**src/rtl/descrambler_if.sv**
```systemverilog
// Bus for the descrambler: frame control, serial bit in, descrambled bit and status out.
// service_err is present only when SERVICE_CHECK_EN is defined.
interface descrambler_if #(
    parameter int CNT_W = 16
);
    logic             start;
    logic             data_in;
    logic             in_valid;
    logic [CNT_W-1:0] data_bits;
    logic [7:0]       tail_pad_length;
    logic             data_out;
    logic             out_valid;
    logic [6:0]       sync_state;
    logic             sync_done;
    logic             frame_done;
    logic             busy;
`ifdef SERVICE_CHECK_EN
    logic             service_err;
`endif

    modport master (
`ifdef SERVICE_CHECK_EN
        input  service_err,
`endif
        output start, data_in, in_valid,
        output data_bits, tail_pad_length,
        input  data_out, out_valid, sync_state,
        input  sync_done, frame_done, busy
    );

    modport slave (
`ifdef SERVICE_CHECK_EN
        output service_err,
`endif
        input  start, data_in, in_valid,
        input  data_bits, tail_pad_length,
        output data_out, out_valid, sync_state,
        output sync_done, frame_done, busy
    );
endinterface

```
**src/rtl/descrambler.sv**
```systemverilog
// 802.11a x^7+x^4+1 receive descrambler; LFSR state recovered from SERVICE bits 0..6.
// Optional macro SERVICE_CHECK_EN adds service_err for nonzero descrambled SERVICE bits.
module descrambler #(
    parameter int CNT_W     = 16,
    parameter int TAIL_BITS = 6
) (
    input  logic         Clk,
    input  logic         Reset,
    descrambler_if.slave bus
);
    typedef enum logic [2:0] {
        IDLE, SYNC, SERVICE, DATA, TAIL, PAD
    } state_t;

    state_t           state_q, state_d, cur;
    logic [CNT_W-1:0] cnt_q, cnt_d, nbits_q, nbits_d;
    logic [7:0]       tp_q, tp_d, tp_eff, tail_len;
    logic [1:7]       s_q, s_d;
    logic [6:0]       sync_state_q, sync_state_d;
    logic             data_out_q, data_out_d;
    logic             out_valid_q, out_valid_d;
    logic             sync_done_q, sync_done_d;
    logic             frame_done_q, frame_done_d;
    logic             busy_q, busy_d;
    logic             accept, fb;
    logic [CNT_W-1:0] idx, n_eff, tail_end, last;
`ifdef SERVICE_CHECK_EN
    logic             svc_acc_q, svc_acc_d;
    logic             service_err_q, service_err_d;
`endif

    function automatic state_t phase(
        input logic [CNT_W-1:0] i,
        input logic [CNT_W-1:0] n,
        input logic [CNT_W-1:0] te
    );
        if (i < CNT_W'(7))       return SYNC;
        else if (i < CNT_W'(16)) return SERVICE;
        else if (i < n)          return DATA;
        else if (i < te)         return TAIL;
        else                     return PAD;
    endfunction

    always_comb begin
        fb     = s_q[4] ^ s_q[7];
        accept = bus.in_valid & (busy_q | bus.start);
        // A start cycle is always bit 0 of a fresh frame, even mid-frame.
        cur    = bus.start ? SYNC : state_q;
        idx    = bus.start ? '0 : cnt_q;
        n_eff  = bus.start
               ? ((bus.data_bits < CNT_W'(16)) ? CNT_W'(16) : bus.data_bits)
               : nbits_q;
        tp_eff   = bus.start ? bus.tail_pad_length : tp_q;
        tail_len = (tp_eff < 8'(TAIL_BITS)) ? tp_eff : 8'(TAIL_BITS);
        tail_end = n_eff + CNT_W'(tail_len);
        last     = n_eff + CNT_W'(tp_eff) - CNT_W'(1);

        state_d      = state_q;
        cnt_d        = cnt_q;
        nbits_d      = nbits_q;
        tp_d         = tp_q;
        s_d          = s_q;
        sync_state_d = sync_state_q;
        sync_done_d  = sync_done_q;
        data_out_d   = 1'b0;
        out_valid_d  = 1'b0;
        frame_done_d = 1'b0;
`ifdef SERVICE_CHECK_EN
        svc_acc_d     = svc_acc_q;
        service_err_d = service_err_q;
`endif

        if (bus.start) begin
            state_d     = SYNC;
            cnt_d       = '0;
            nbits_d     = n_eff;
            tp_d        = tp_eff;
            sync_done_d = 1'b0;
`ifdef SERVICE_CHECK_EN
            svc_acc_d     = 1'b0;
            service_err_d = 1'b0;
`endif
        end

        if (accept) begin
            out_valid_d = 1'b1;
            unique case (cur)
                SYNC:    s_d = {bus.data_in, s_q[1:6]};
                TAIL:    s_d = {fb, s_q[1:6]};
                default: begin
                    s_d        = {fb, s_q[1:6]};
                    data_out_d = bus.data_in ^ fb;
                end
            endcase
`ifdef SERVICE_CHECK_EN
            if (cur == SERVICE && data_out_d)
                svc_acc_d = 1'b1;
            if (idx == CNT_W'(15))
                service_err_d = svc_acc_d;
`endif
            if (idx == CNT_W'(6)) begin
                sync_state_d = s_d;
                sync_done_d  = 1'b1;
            end
            if (idx == last) begin
                frame_done_d = 1'b1;
                state_d      = IDLE;
                sync_done_d  = 1'b0;
            end else begin
                cnt_d   = idx + CNT_W'(1);
                state_d = phase(cnt_d, n_eff, tail_end);
            end
        end
        busy_d = (state_d != IDLE);
    end

    always_ff @(posedge Clk) begin
        if (Reset) begin
            state_q      <= IDLE;
            cnt_q        <= '0;
            nbits_q      <= '0;
            tp_q         <= '0;
            s_q          <= '0;
            sync_state_q <= '0;
            data_out_q   <= 1'b0;
            out_valid_q  <= 1'b0;
            sync_done_q  <= 1'b0;
            frame_done_q <= 1'b0;
            busy_q       <= 1'b0;
`ifdef SERVICE_CHECK_EN
            svc_acc_q     <= 1'b0;
            service_err_q <= 1'b0;
`endif
        end else begin
            state_q      <= state_d;
            cnt_q        <= cnt_d;
            nbits_q      <= nbits_d;
            tp_q         <= tp_d;
            s_q          <= s_d;
            sync_state_q <= sync_state_d;
            data_out_q   <= data_out_d;
            out_valid_q  <= out_valid_d;
            sync_done_q  <= sync_done_d;
            frame_done_q <= frame_done_d;
            busy_q       <= busy_d;
`ifdef SERVICE_CHECK_EN
            svc_acc_q     <= svc_acc_d;
            service_err_q <= service_err_d;
`endif
        end
    end

    assign bus.data_out   = data_out_q;
    assign bus.out_valid  = out_valid_q;
    assign bus.sync_state = sync_state_q;
    assign bus.sync_done  = sync_done_q;
    assign bus.frame_done = frame_done_q;
    assign bus.busy       = busy_q;
`ifdef SERVICE_CHECK_EN
    assign bus.service_err = service_err_q;
`endif
endmodule

```
**src/flat_wrapper.sv**
```systemverilog
// flat-port wrapper written by rule: the top's interface ports become plain ports
module descrambler_flat 
#(
    parameter int CNT_W     = 16,
    parameter int TAIL_BITS = 6
)
  (Clk, Reset, bus_start, bus_data_in, bus_in_valid, bus_data_bits, bus_tail_pad_length, bus_data_out, bus_out_valid, bus_sync_state, bus_sync_done, bus_frame_done, bus_busy);
  descrambler_if #(.CNT_W(CNT_W)) bus_i ();
  input  logic Clk;
  input  logic Reset;
  input wire logic [$bits(bus_i.start)-1:0] bus_start;
  input wire logic [$bits(bus_i.data_in)-1:0] bus_data_in;
  input wire logic [$bits(bus_i.in_valid)-1:0] bus_in_valid;
  input wire logic [$bits(bus_i.data_bits)-1:0] bus_data_bits;
  input wire logic [$bits(bus_i.tail_pad_length)-1:0] bus_tail_pad_length;
  output wire logic [$bits(bus_i.data_out)-1:0] bus_data_out;
  output wire logic [$bits(bus_i.out_valid)-1:0] bus_out_valid;
  output wire logic [$bits(bus_i.sync_state)-1:0] bus_sync_state;
  output wire logic [$bits(bus_i.sync_done)-1:0] bus_sync_done;
  output wire logic [$bits(bus_i.frame_done)-1:0] bus_frame_done;
  output wire logic [$bits(bus_i.busy)-1:0] bus_busy;
  assign bus_i.start = bus_start;
  assign bus_i.data_in = bus_data_in;
  assign bus_i.in_valid = bus_in_valid;
  assign bus_i.data_bits = bus_data_bits;
  assign bus_i.tail_pad_length = bus_tail_pad_length;
  assign bus_data_out = bus_i.data_out;
  assign bus_out_valid = bus_i.out_valid;
  assign bus_sync_state = bus_i.sync_state;
  assign bus_sync_done = bus_i.sync_done;
  assign bus_frame_done = bus_i.frame_done;
  assign bus_busy = bus_i.busy;
  descrambler #(.CNT_W(CNT_W), .TAIL_BITS(TAIL_BITS)) u_core (.Clk(Clk), .Reset(Reset), .bus(bus_i));
endmodule
```
**config.mk**
```make
export PLATFORM = ihp-sg13g2
export DESIGN_NAME = descrambler_flat
export DESIGN_NICKNAME = d
export VERILOG_FILES = /design/src/rtl/descrambler_if.sv /design/src/rtl/descrambler.sv /design/src/flat_wrapper.sv
export SDC_FILE = /design/constraint.sdc
export NUM_CORES = 1
export LEC_CHECK = 0
export ABC_AREA = 1
export BUFFER_PORTS_ARGS = -buffer_cell sg13g2_buf_2
export CAP_MARGIN = 20
export CORE_MARGIN = 20
export CORE_UTILIZATION = 40
export CTS_CLUSTER_SIZE = 7
export DETAILED_ROUTE_END_ITERATION = 7
export GPL_ROUTABILITY_DRIVEN = 1
export GPL_TIMING_DRIVEN = 1
export MAX_ROUTING_LAYER = Metal4
export PLACE_DENSITY = 0.53
export SLEW_MARGIN = 40
export SYNTH_ARGS = -nofsm -noshare
export SYNTH_HDL_FRONTEND = slang
export SYNTH_SLANG_ARGS = --single-unit
```
**constraint.sdc**
```tcl
create_clock -name Clk -period 6.8 [get_ports Clk]
set_input_delay 1.36 -clock Clk [delete_from_list [all_inputs] [get_ports Clk]]
set_output_delay 1.36 -clock Clk [all_outputs]
set_load 0.02 [all_outputs]
```
* Word-level counts from Yosys, hierarchy flattened
Cells that the tools add are included.
** Cells by class
- Add/subtract/negate cells :: 4
- Magnitude comparators :: 6
- Equal/unequal tests :: 4
- Muxes and demuxes :: 21
- Bitwise operators :: 5
- Reductions and logical operators :: 4
** Operators with widths (number)
- $mux W16 :: 5
- $add A16 B8 Y16 :: 2
- $lt A16 B16 Y1 :: 2
- $lt A16 B5 Y1 const B :: 2
- $mux W3 :: 6
- $add A16 B1 Y16 const B :: 1
- $eq A16 B16 Y1 :: 1
- $eq A16 B3 Y1 const B :: 1
- $lt A16 B3 Y1 const B :: 1
- $mux W8 :: 2
- $sub A16 B1 Y16 const B :: 1
- $lt A8 B3 Y1 const B :: 1
- $mux W1 :: 7
- $mux W7 :: 1
- $reduce_or A4 Y1 :: 1
- $eq A3 B1 Y1 const B :: 1
- $eq A3 B3 Y1 const B :: 1
- $reduce_bool A3 Y1 :: 1
- $reduce_and A2 Y1 :: 1
- $reduce_or A2 Y1 :: 1
- $xor A1 B1 Y1 :: 2
- $and A1 B1 Y1 :: 1
- $not A1 Y1 :: 1
- $or A1 B1 Y1 :: 1
** Word-level totals
- Flip-flop bits (word level) :: 62
- Bits of input ports :: 29
- Logic and storage cells :: 55

* Longest topological paths before layout
Gate-level depths: netlist of the first run.
- Depth in word-level cells :: 12
- Mapped depth :: 36
- Gate-level depth less buffers :: 34

* Least setup slack after synthesis of the first run
OpenSTA, ideal clock, no wires.
- Kind :: input -> register
- Start :: input port bus_data_bits[5]
- End :: register u_core.cnt_q[10]
- Data arrival time :: 3.378 ns
- Required time :: 6.673 ns
- Slack :: 3.295 ns
- Stages :: 28
- Path buffers :: 2
- Cell sequence :: nor2_1 > nand2_1 > nor2_2 > nand2_2 > nand2_1 > nand2_2 > nand2_1 > nand2_2 > nor2b_1 > inv_1 > o21ai_1 > nand2_1 > nand2_1 > nand2_1 > o21ai_1 > xnor2_1 > xnor2_1 > nand3_1 > nor2_1 > nand2_1 > nor2_1 > nand2_1 > nor2_2 > nor2_2 > buf_8 > buf_8 > o21ai_1 > a21oi_1
** Between the ends
- Word-level cells in the longest chain between the ends :: 8
** RTL lines
- start: declaration :: line flat_wrapper.sv:14 : input wire logic [$bits(bus_i.data_bits)-1:0] bus_data_bits;
- $lt A16 B5 Y1 :: line descrambler.sv:51 : ? ((bus.data_bits < CNT_W'(16)) ? CNT_W'(16) : bus.data_bits)
- $mux W16 (*) (2 in series) :: line descrambler.sv:51
- $add A16 B8 Y16 (*) :: line descrambler.sv:56 : last = n_eff + CNT_W'(tp_eff) - CNT_W'(1);
- $sub A16 B1 Y16 (*) :: line descrambler.sv:56
- $eq A16 B16 Y1 (*) :: line descrambler.sv:105 : if (idx == last) begin
- $mux W16 (*) :: line descrambler.sv:105
- $mux W16 (*) :: line descrambler.sv:85 : if (accept) begin
- end signal: assignment :: line descrambler.sv:136 : cnt_q <= cnt_d;
- end: declaration :: line descrambler.sv:16 : logic [CNT_W-1:0] cnt_q, cnt_d, nbits_q, nbits_d;
Mark *: on every way between the ends. The rest lies on a longest branch, timed or not.
A chain may end at the register's enable or synchronous reset.

* Worst setup path after layout of the first run
- Start :: input port bus_start
- End :: register u_core.cnt_q[10]
** Between the ends
- Word-level cells in the longest chain between the ends :: 6
- Elaborated cells on any way between the ends :: 11
- Those cells by class :: add/sub (3); eq/ne (1); mux (5); bitwise (2)
** RTL lines
- start: declaration :: line flat_wrapper.sv:11 : input wire logic [$bits(bus_i.start)-1:0] bus_start;
- $mux W16 or $mux W8 (tied branches) :: line descrambler.sv:51, descrambler.sv:53
- $add A16 B8 Y16 :: line descrambler.sv:56
- $sub A16 B1 Y16 :: line descrambler.sv:56
- $eq A16 B16 Y1 :: line descrambler.sv:105
- $mux W16 :: line descrambler.sv:105
- $mux W16 (*) :: line descrambler.sv:85
Marks and branches as above.

==> impl_metrics.ini, run 1 <==
[sta]
slew_violations = 0
clock-skew-final_ps = 11.3
finalSetupViolCount = 0
setup_tns_ps = 0
layout_setup_ws_ps = 2620
period_minus_slack_ps = 4180
max_freq_mhz = 239
slew_headroom_pct = 85.6
hold-worst-slack_ps = 284
period_share_pct = 61.5
drv_fanout = 1
tightest_slew_ps = 362
hold_viol = 0
rsz0062_at_grt = no

[setup_path]
cpMaxStageDelayCell = buf_1
critPathKind = in -> reg
cp_top_family = simple AND/OR/NAND/NOR gates
crit_arrival_ps = 4350
timing.critical_path.required_ps = 6960
critPathMaxStageDelay_ps = 220
cp_max_fo = 8
cp-end-kind = flop
cpMostUsedCell = nand2_1
r2r_slack_ps = 4080
critical_path.startpoint_type = input pin
path_buf_inv = 7

[die]
rows = 39
start_util_pct = 41.5
nWellTaps = 0
fp.dieH_um = 192
io_pins = 41
die_w_um = 192
coreArea_um2 = 22400
die_area_um2 = 37100

[clocking]
cts_sinks = 62
cts_buffers = 17
cts_resized = 0
cts_setup_buffers = 0
clkLatencyLatePin_ps = 300
clockRootBuffer = buf_8
cts_tree = built
cts_buffer_depth = 2
htreeDepth = 4
ctsHoldBuffers = 0
clk_pin_slew_ps = 30

[finish]
antenna_cells = 0
nets = 936
fillers = 1425
drive_gt1_share_pct = 13.0
area_growth_pct = 15.0

[place]
place.gp.congestion = 0.602
port_buffers = 40
pre_cts_slack_ps = 2280
post-dp-hpwl_mm = 15.2

[grt]
grt_antenna_before_repair = 0
track_usage_pct = 9.70
grt.overflow.total = 0
grt_max_degree = 17
grt_first_pass_wirelength_mm = 29.8
grt_pass1_vias = 5117

[detailed_routing]
wl_metal2_mm = 9.47
highest-signal-layer = Metal4
routed-wl-metal4_um = 200
vias = 4854
drt_iter0_drc = 149
antenna_left = 0
post_drt_via_cell_ratio = 5.35
first_pass_iters = 4
wl_per_cell_um = 20.1
finalWirelength_mm = 18.2
drcViolationCount = 0
wl_metal3_mm = 8.57

[logic_synthesis]
synth_cells = 791
synth_cell_type_count = 33
yosys_warnings = 1
yosys_register_bits = 62
ys_seq_area_share_pct = 32.7
syn_area_um2 = 9300
synth_area_per_cell_um2 = 11.8

[pwr]
powerDensity_nw_per_um2 = 114
leakagePower_nw = 774
vdd_ir_drop_max_uv = 2450

[flow_run]
cap_violations = 0

[run_status]
status = finished with violations
violations = fanout limit

[worst_hold_path]
hp-class = reg -> reg
## per-stage QoR
stage / std cells / area [um^2] / utilization [%] / power [mW]
finish: 907 / 10700 / 47.7 / 1.22
global route: 907 / 10700 / 47.7 / 1.28
floorplan: 852 / 9740 / - / 0.698
CTS: 907 / 10700 / 47.7 / 1.23
detailed placement: 888 / 9940 / 44.3 / 0.737
global placement: 888 / 9940 / 44.3 / 0.736
## tightest hold or removal path, stage by stage, from the launching register on
cell and delay (ps):
dfrbpq_1 170, inv_1 30, a21oi_1 50
## placed cells by master, fill, tap and decap left out, types with 14 or more instances in the layout
cell type and count:
tiehi 62, inv_1 106, nor3_1 14, nor2_1 118, nand2b_1 28, buf_1 25
nand2_1 159, nand2_2 19, buf_2 40, xnor2_1 39, o21ai_1 54, nor2_2 17
dfrbpq_1 62, buf_16 16, a21oi_1 45, nand3_1 27
## cells in the mapped netlist
master	n	share of area (%)
a21o_1	4	0.55
a21oi_1	45	4.4
a21oi_2	3	0.47
a22oi_1	12	1.4
and2_1	2	0.20
and3_1	1	0.14
and4_1	1	0.16
buf_1	20	1.6
buf_16	2	0.98
buf_2	3	0.29
buf_4	1	0.16
buf_8	3	0.76
dfrbpq_1	62	33
inv_1	104	6.1
inv_2	11	0.86
nand2_1	159	12
nand2_2	19	2.2
nand2b_1	28	2.7
nand2b_2	2	0.31
nand3_1	27	2.6
nand3b_1	2	0.27
nand4_1	6	0.70
nor2_1	118	9.2
nor2_2	17	2.0
nor2b_1	10	0.98
nor2b_2	4	0.55
nor3_1	14	1.4
nor3_2	5	0.88
nor4_1	5	0.59
o21ai_1	54	5.3
tiehi	1	0.078
xnor2_1	39	6.1
xor2_1	7	1.1
## cells by family after synthesis
family | share of synthesized area, %
XOR/XNOR | 7.18
buffers and inverters | 10.7
AND/OR/NAND/NOR | 37.3
AO/OA/AOI/OAI | 12.1
other | 0.0780
flip-flops | 32.7
## power by group
group          switching, mW  internal [mW]  total, mW
Clock                  0.134          0.353      0.488
Combinational          0.129         0.0780      0.208
Sequential           0.00523          0.521      0.526
## final timing paths
kind	start	endpoint	cells after the start
setup reg to reg	u_core.cnt_q[0]	u_core.bus.busy	24
hold / removal	u_core.bus.sync_state[0]	u_core.bus.sync_state[0]	2
hold reg to reg	u_core.bus.sync_state[0]	u_core.bus.sync_state[0]	2
setup / recovery	bus_start	u_core.cnt_q[10]	27
## metal layers
| layer | GRT usage [%] | up-vias |
|---|---|---|
| Metal3 | 11.9 | 47 |
| Metal5 | - | - |
| Metal1 | - | 2680 |
| Metal4 | 0 | 0 |
| Metal2 | 16.5 | 2127 |
## sequential cells by signal, indices dropped and copies added, names as in the netlist
register,flops
u_core.tp_q,8
u_core.bus.busy,1
u_core.bus.frame_done,1
u_core.s_q,7
u_core.bus.sync_done,1
u_core.bus.data_out,1
u_core.state_q,3
u_core.bus.out_valid,1
u_core.cnt_q,16
u_core.bus.sync_state,7
u_core.nbits_q,16
## final cells by class
class / count / area [um^2] / area share [%]
Inverter: 115 / 646 / 6.04
Multi-Input combinational cell: 584 / 5260 / 49.2
Clock inverter: 2 / 10.9 / 0.102
Tie cell: 62 / 450 / 4.21
Sequential cell: 62 / 3040 / 28.4
Clock buffer: 17 / 749 / 7.00
Timing Repair Buffer: 65 / 544 / 5.09
Note: power is estimated with default switching activity, not from simulation.
==> inputs of run 2 (changes only) <==
==> constraint.sdc (replaced) <==
create_clock -name Clk -period 4.19 [get_ports Clk]
set_input_delay 0.838 -clock Clk [delete_from_list [all_inputs] [get_ports Clk]]
set_output_delay 0.838 -clock Clk [all_outputs]
set_load 0.02 [all_outputs]
==> impl_metrics.ini, run 2 (same netlist as run 1, synthesis figures left out) <==
[die]
rows = 39
die_area_um2 = 37100
fp.dieH_um = 192
start_util_pct = 41.5
io_pins = 41
die_w_um = 192
coreArea_um2 = 22400
nWellTaps = 0

[detailed_routing]
finalWirelength_mm = 18.8
drt_iter0_drc = 217
first_pass_iters = 4
vias = 4885
antenna_left = 0
drcViolationCount = 0
post_drt_via_cell_ratio = 5.34
wl_per_cell_um = 20.5

[pwr]
leakagePower_nw = 768
power.total_mw = 2.00
powerDensity_nw_per_um2 = 186
vdd_ir_drop_max_uv = 4300

[sta]
clock-skew-final_ps = 20.2
hold-worst-slack_ps = 282
slew_headroom_pct = 84.8
drv_fanout = 1
hold_viol = 0
period_minus_slack_ps = 3420
max_freq_mhz = 293
tightest_slew_ps = 381
rsz0062_at_grt = no
layout_setup_ws_ps = 774
slew_violations = 0
period_share_pct = 81.5
finalSetupViolCount = 0
setup_tns_ps = 0

[place]
post-dp-hpwl_mm = 15.5
place.gp.congestion = 0.605
port_buffers = 40
pre_cts_slack_ps = 434

[clocking]
ctsHoldBuffers = 0
clockRootBuffer = buf_8
cts_buffers = 17
cts_buffer_depth = 2
cts_setup_buffers = 0
clk_pin_slew_ps = 30
htreeDepth = 4
clkLatencyLatePin_ps = 310
cts_sinks = 62
cts_resized = 0
cts_tree = built

[run_status]
violations = fanout limit
status = finished with violations

[setup_path]
timing.critical_path.required_ps = 4380
cpMostUsedCell = nand2_1
crit_arrival_ps = 3600
critical_path.startpoint_type = input pin
cpMaxStageDelayCell = nand4_1
cp_top_family = simple AND/OR/NAND/NOR gates
cp_max_fo = 7
cp-end-kind = flop
critPathKind = in -> reg
path_buf_inv = 5
critPathMaxStageDelay_ps = 220

[grt]
grt_first_pass_wirelength_mm = 30.1
grt_antenna_before_repair = 0
grt_max_degree = 17
grt_pass1_vias = 5009
track_usage_pct = 9.84
grt.overflow.total = 0

[finish]
reg_top3 = u_core.cnt_q: 16 flops, u_core.nbits_q: 16 flops, u_core.tp_q: 8 flops
nets = 943
drive_gt1_share_pct = 13.0
area_growth_pct = 15.6
antenna_cells = 0
final_common_cell = nand2_1
final_core_util_pct = 47.9
most-common-layout-cells = nand2_1 (159), nor2_1 (118), inv_1 (106)

[worst_hold_path]
hp-class = reg -> reg

[flow_run]
cap_violations = 0
==> run 2: changes by cell type in the layout (fill, tap and decap cells not counted), sizes merged <==
cell,before,now
buf,82,89
==> run 2: report_power, final <==
part           total (mW)  internal [mW]  switching (mW)
clock               0.801          0.572           0.228
combinational       0.342          0.128           0.214
sequential          0.854          0.845         0.00908
total                2.00           1.55           0.451
==> run 2: final timing paths <==
kind                                  from                       end  slack (ps)  cells past startpoint
hold reg to reg   u_core.bus.sync_state[3]  u_core.bus.sync_state[3]         280                      2
setup / recovery                 bus_start           u_core.bus.busy         770                     34
hold / removal    u_core.bus.sync_state[3]  u_core.bus.sync_state[3]         280                      2
setup reg to reg           u_core.cnt_q[0]           u_core.bus.busy        1520                     28
==> run 2: stage by stage <==
stage	std cells	cell area, um^2
floorplan	852	9740
global placement	895	9990
detailed placement	895	9990
CTS	914	10800
global route	914	10800
finish	914	10800
==> run 2: final cells by class <==
cell class,count,area [um^2]
sequential,62,3040
clock inverter,2,10.9
multi-input combinational,584,5260
clock buffer,17,749
timing repair buffer,72,597
tie,62,450
fill,1436,11700
inverter,115,646
==> run 2: metal layers <==
layer | wire length (um) | GRT usage [%] | up-vias
Metal5 | 0 | - | -
Metal4 | 410 | 0 | 0
Metal3 | 8700 | 11.9 | 72
Metal2 | 9640 | 17.0 | 2116
Metal1 | - | - | 2697
==> run 2: tightest hold or removal path: cells and delay by family, from the launching register on <==
family | cells | cell delay [ps]
AOI/OAI and AO/OA | 1 | 50
buffers and inverters | 1 | 30
DFF | 1 | 170
==> inputs of run 3 (changes only) <==
--- a/config.mk
+++ b/config.mk
@@ -15,7 +15,7 @@
 export GPL_ROUTABILITY_DRIVEN = 1
 export GPL_TIMING_DRIVEN = 1
 export MAX_ROUTING_LAYER = Metal4
-export PLACE_DENSITY = 0.53
+export PLACE_DENSITY = 0.55
 export SLEW_MARGIN = 40
 export SYNTH_ARGS = -nofsm -noshare
 export SYNTH_HDL_FRONTEND = slang
==> constraint.sdc (replaced) <==
create_clock -name Clk -period 2.9 [get_ports Clk]
set_input_delay 0.58 -clock Clk [delete_from_list [all_inputs] [get_ports Clk]]
set_output_delay 0.58 -clock Clk [all_outputs]
set_load 0.02 [all_outputs]
==> impl_metrics.ini, run 3 (same netlist as run 1, synthesis figures left out) <==
[run_status]
status = finished with violations
violations = fanout limit

[finish]
finalNonFillerCells = 1116
nets = 1145
final_common_cell = buf_1
antenna_cells = 0
reg_top3 = u_core.cnt_q: 16 flops, u_core.nbits_q: 16 flops, u_core.tp_q: 8 flops
area_growth_pct = 35.5
stdcell_area_um2 = 12600
final_core_util_pct = 56.2
most-common-layout-cells = buf_1 (207), nand2_1 (140), nor2_1 (113)
drive_gt1_share_pct = 15.4

[clocking]
cts_tree = built
clk_pin_slew_ps = 30
htreeDepth = 4
cts_buffer_depth = 2
cts_buffers = 17
clockRootBuffer = buf_8
cts_sinks = 62
clkLatencyLatePin_ps = 300

[place]
post-dp-hpwl_mm = 16.8
place_inst = 1084
pre_cts_slack_ps = -170
place.gp.congestion = 0.605
port_buffers = 40
place_area_um2 = 11500

[detailed_routing]
post_drt_via_cell_ratio = 4.99
wl_metal3_mm = 8.67
drcViolationCount = 0
vias = 5566
finalWirelength_mm = 20.3
wl_metal2_mm = 11.1
drt_iter0_drc = 241
first_pass_iters = 4
routed-wl-metal4_um = 448
antenna_left = 0
wl_per_cell_um = 18.1

[pwr]
p_seq_share_pct = 40.9
switching_share_pct = 22.7
clkPwrFrac_pct = 38.0
power_frac_comb_pct = 21.1
p_switching_uw = 686
power.total_mw = 3.02
vdd_ir_drop_max_uv = 6230
powerDensity_nw_per_um2 = 240
p_int_mw = 2.33
leakagePower_nw = 667

[grt]
grt_pass1_vias = 5624
track_usage_pct = 10.5
grt_max_degree = 17
grt_first_pass_wirelength_mm = 32.7
grt.overflow.total = 0
grt_antenna_before_repair = 0

[die]
io_pins = 41
coreArea_um2 = 22400
fp.dieH_um = 192
nWellTaps = 0
rows = 39
die_area_um2 = 37100
die_w_um = 192
start_util_pct = 41.5

[sta]
slew_violations = 0
max_freq_mhz = 366
hold_viol = 0
slew_headroom_pct = 89.3
tightest_slew_ps = 269
finalSetupViolCount = 0
hold-worst-slack_ps = 286
drv_fanout = 1
rsz0062_at_grt = yes
period_share_pct = 94.3
clock-skew-final_ps = 9.76
period_minus_slack_ps = 2740
setup_tns_ps = 0
layout_setup_ws_ps = 165

[setup_path]
cp-end-kind = flop
timing.critical_path.required_ps = 3070
cp_max_fo = 8
crit_arrival_ps = 2910
critPathKind = in -> reg
critical_path.startpoint_type = input pin

[worst_hold_path]
hp-class = reg -> reg

[flow_run]
cap_violations = 0
-- run 3: cell count changes in the layout (fill, tap and decap cells not counted), sizes merged --
cell  change
buf     +202
-- run 3: path summary, 6_finish.rpt --
kind / start / to / slack [ps] / cells after the start
worst max-delay path: bus_data_bits[8] / u_core.cnt_q[13] / 160 / 28
worst min-delay path: u_core.bus.sync_state[1] / u_core.bus.sync_state[1] / 290 / 2
worst max register to register: u_core.tp_q[1] / u_core.cnt_q[13] / 500 / 26
worst min register to register: u_core.bus.sync_state[1] / u_core.bus.sync_state[1] / 290 / 2
-- run 3: area by class of cell --
type                            instances  area [um^2]
Clock buffer                           17          749
Clock inverter                          2         10.9
Fill cell                            1381         9830
Inverter                              115          646
Multi-Input combinational cell        584         5370
Sequential cell                        62         3040
Tie cell                               62          450
Timing Repair Buffer                  274         2340
-- run 3: timing repair --
item	4_1_cts	5_1_grt
gates resized for setup	0	47
endpoints found under the setup margin	0	22
hold endpoints to repair	0	0
hold buffers	0	0
setup buffers	0	14
-- run 3: power groups by stage --
| stage | Sequential, mW | Clock (mW) | Combinational (mW) |
|---|---|---|---|
| CTS | 1.23 | 1.17 | 0.591 |
| global placement | 1.24 | 0 | 0.579 |
| detailed placement | 1.24 | 0 | 0.588 |
| finish | 1.23 | 1.15 | 0.639 |
| global route | 1.24 | 1.21 | 0.716 |
| floorplan | 1.24 | 0 | 0.394 |
-- run 3: per-layer routing --
metal	share of wire, %	up-vias	global-route usage (%)
Metal5	0	-	-
Metal4	2.2	0	0
Metal3	43	77	11.8
Metal1	-	3097	-
Metal2	55	2392	19.2
-- run 3: worst max-delay path: stages --
cell and delay, ps:
buf_16 60, nor2_2 70, nand2_2 60, nor2_2 60, nand2_2 90, buf_2 100, nand3_1 50, nand2_2 60
xnor2_1 110, xor2_1 180, nand2_2 90, nand2_2 50, nand2_2 40, o21ai_1 120, buf_1 100, xnor2_1 100
xnor2_1 110, nand3_1 90, nor2_1 80, nand2_1 60, nor2_1 60, nand2_1 70, nor2_2 90, nor2_2 70
buf_8 100, buf_16 80, o21ai_1 90, a21oi_1 60
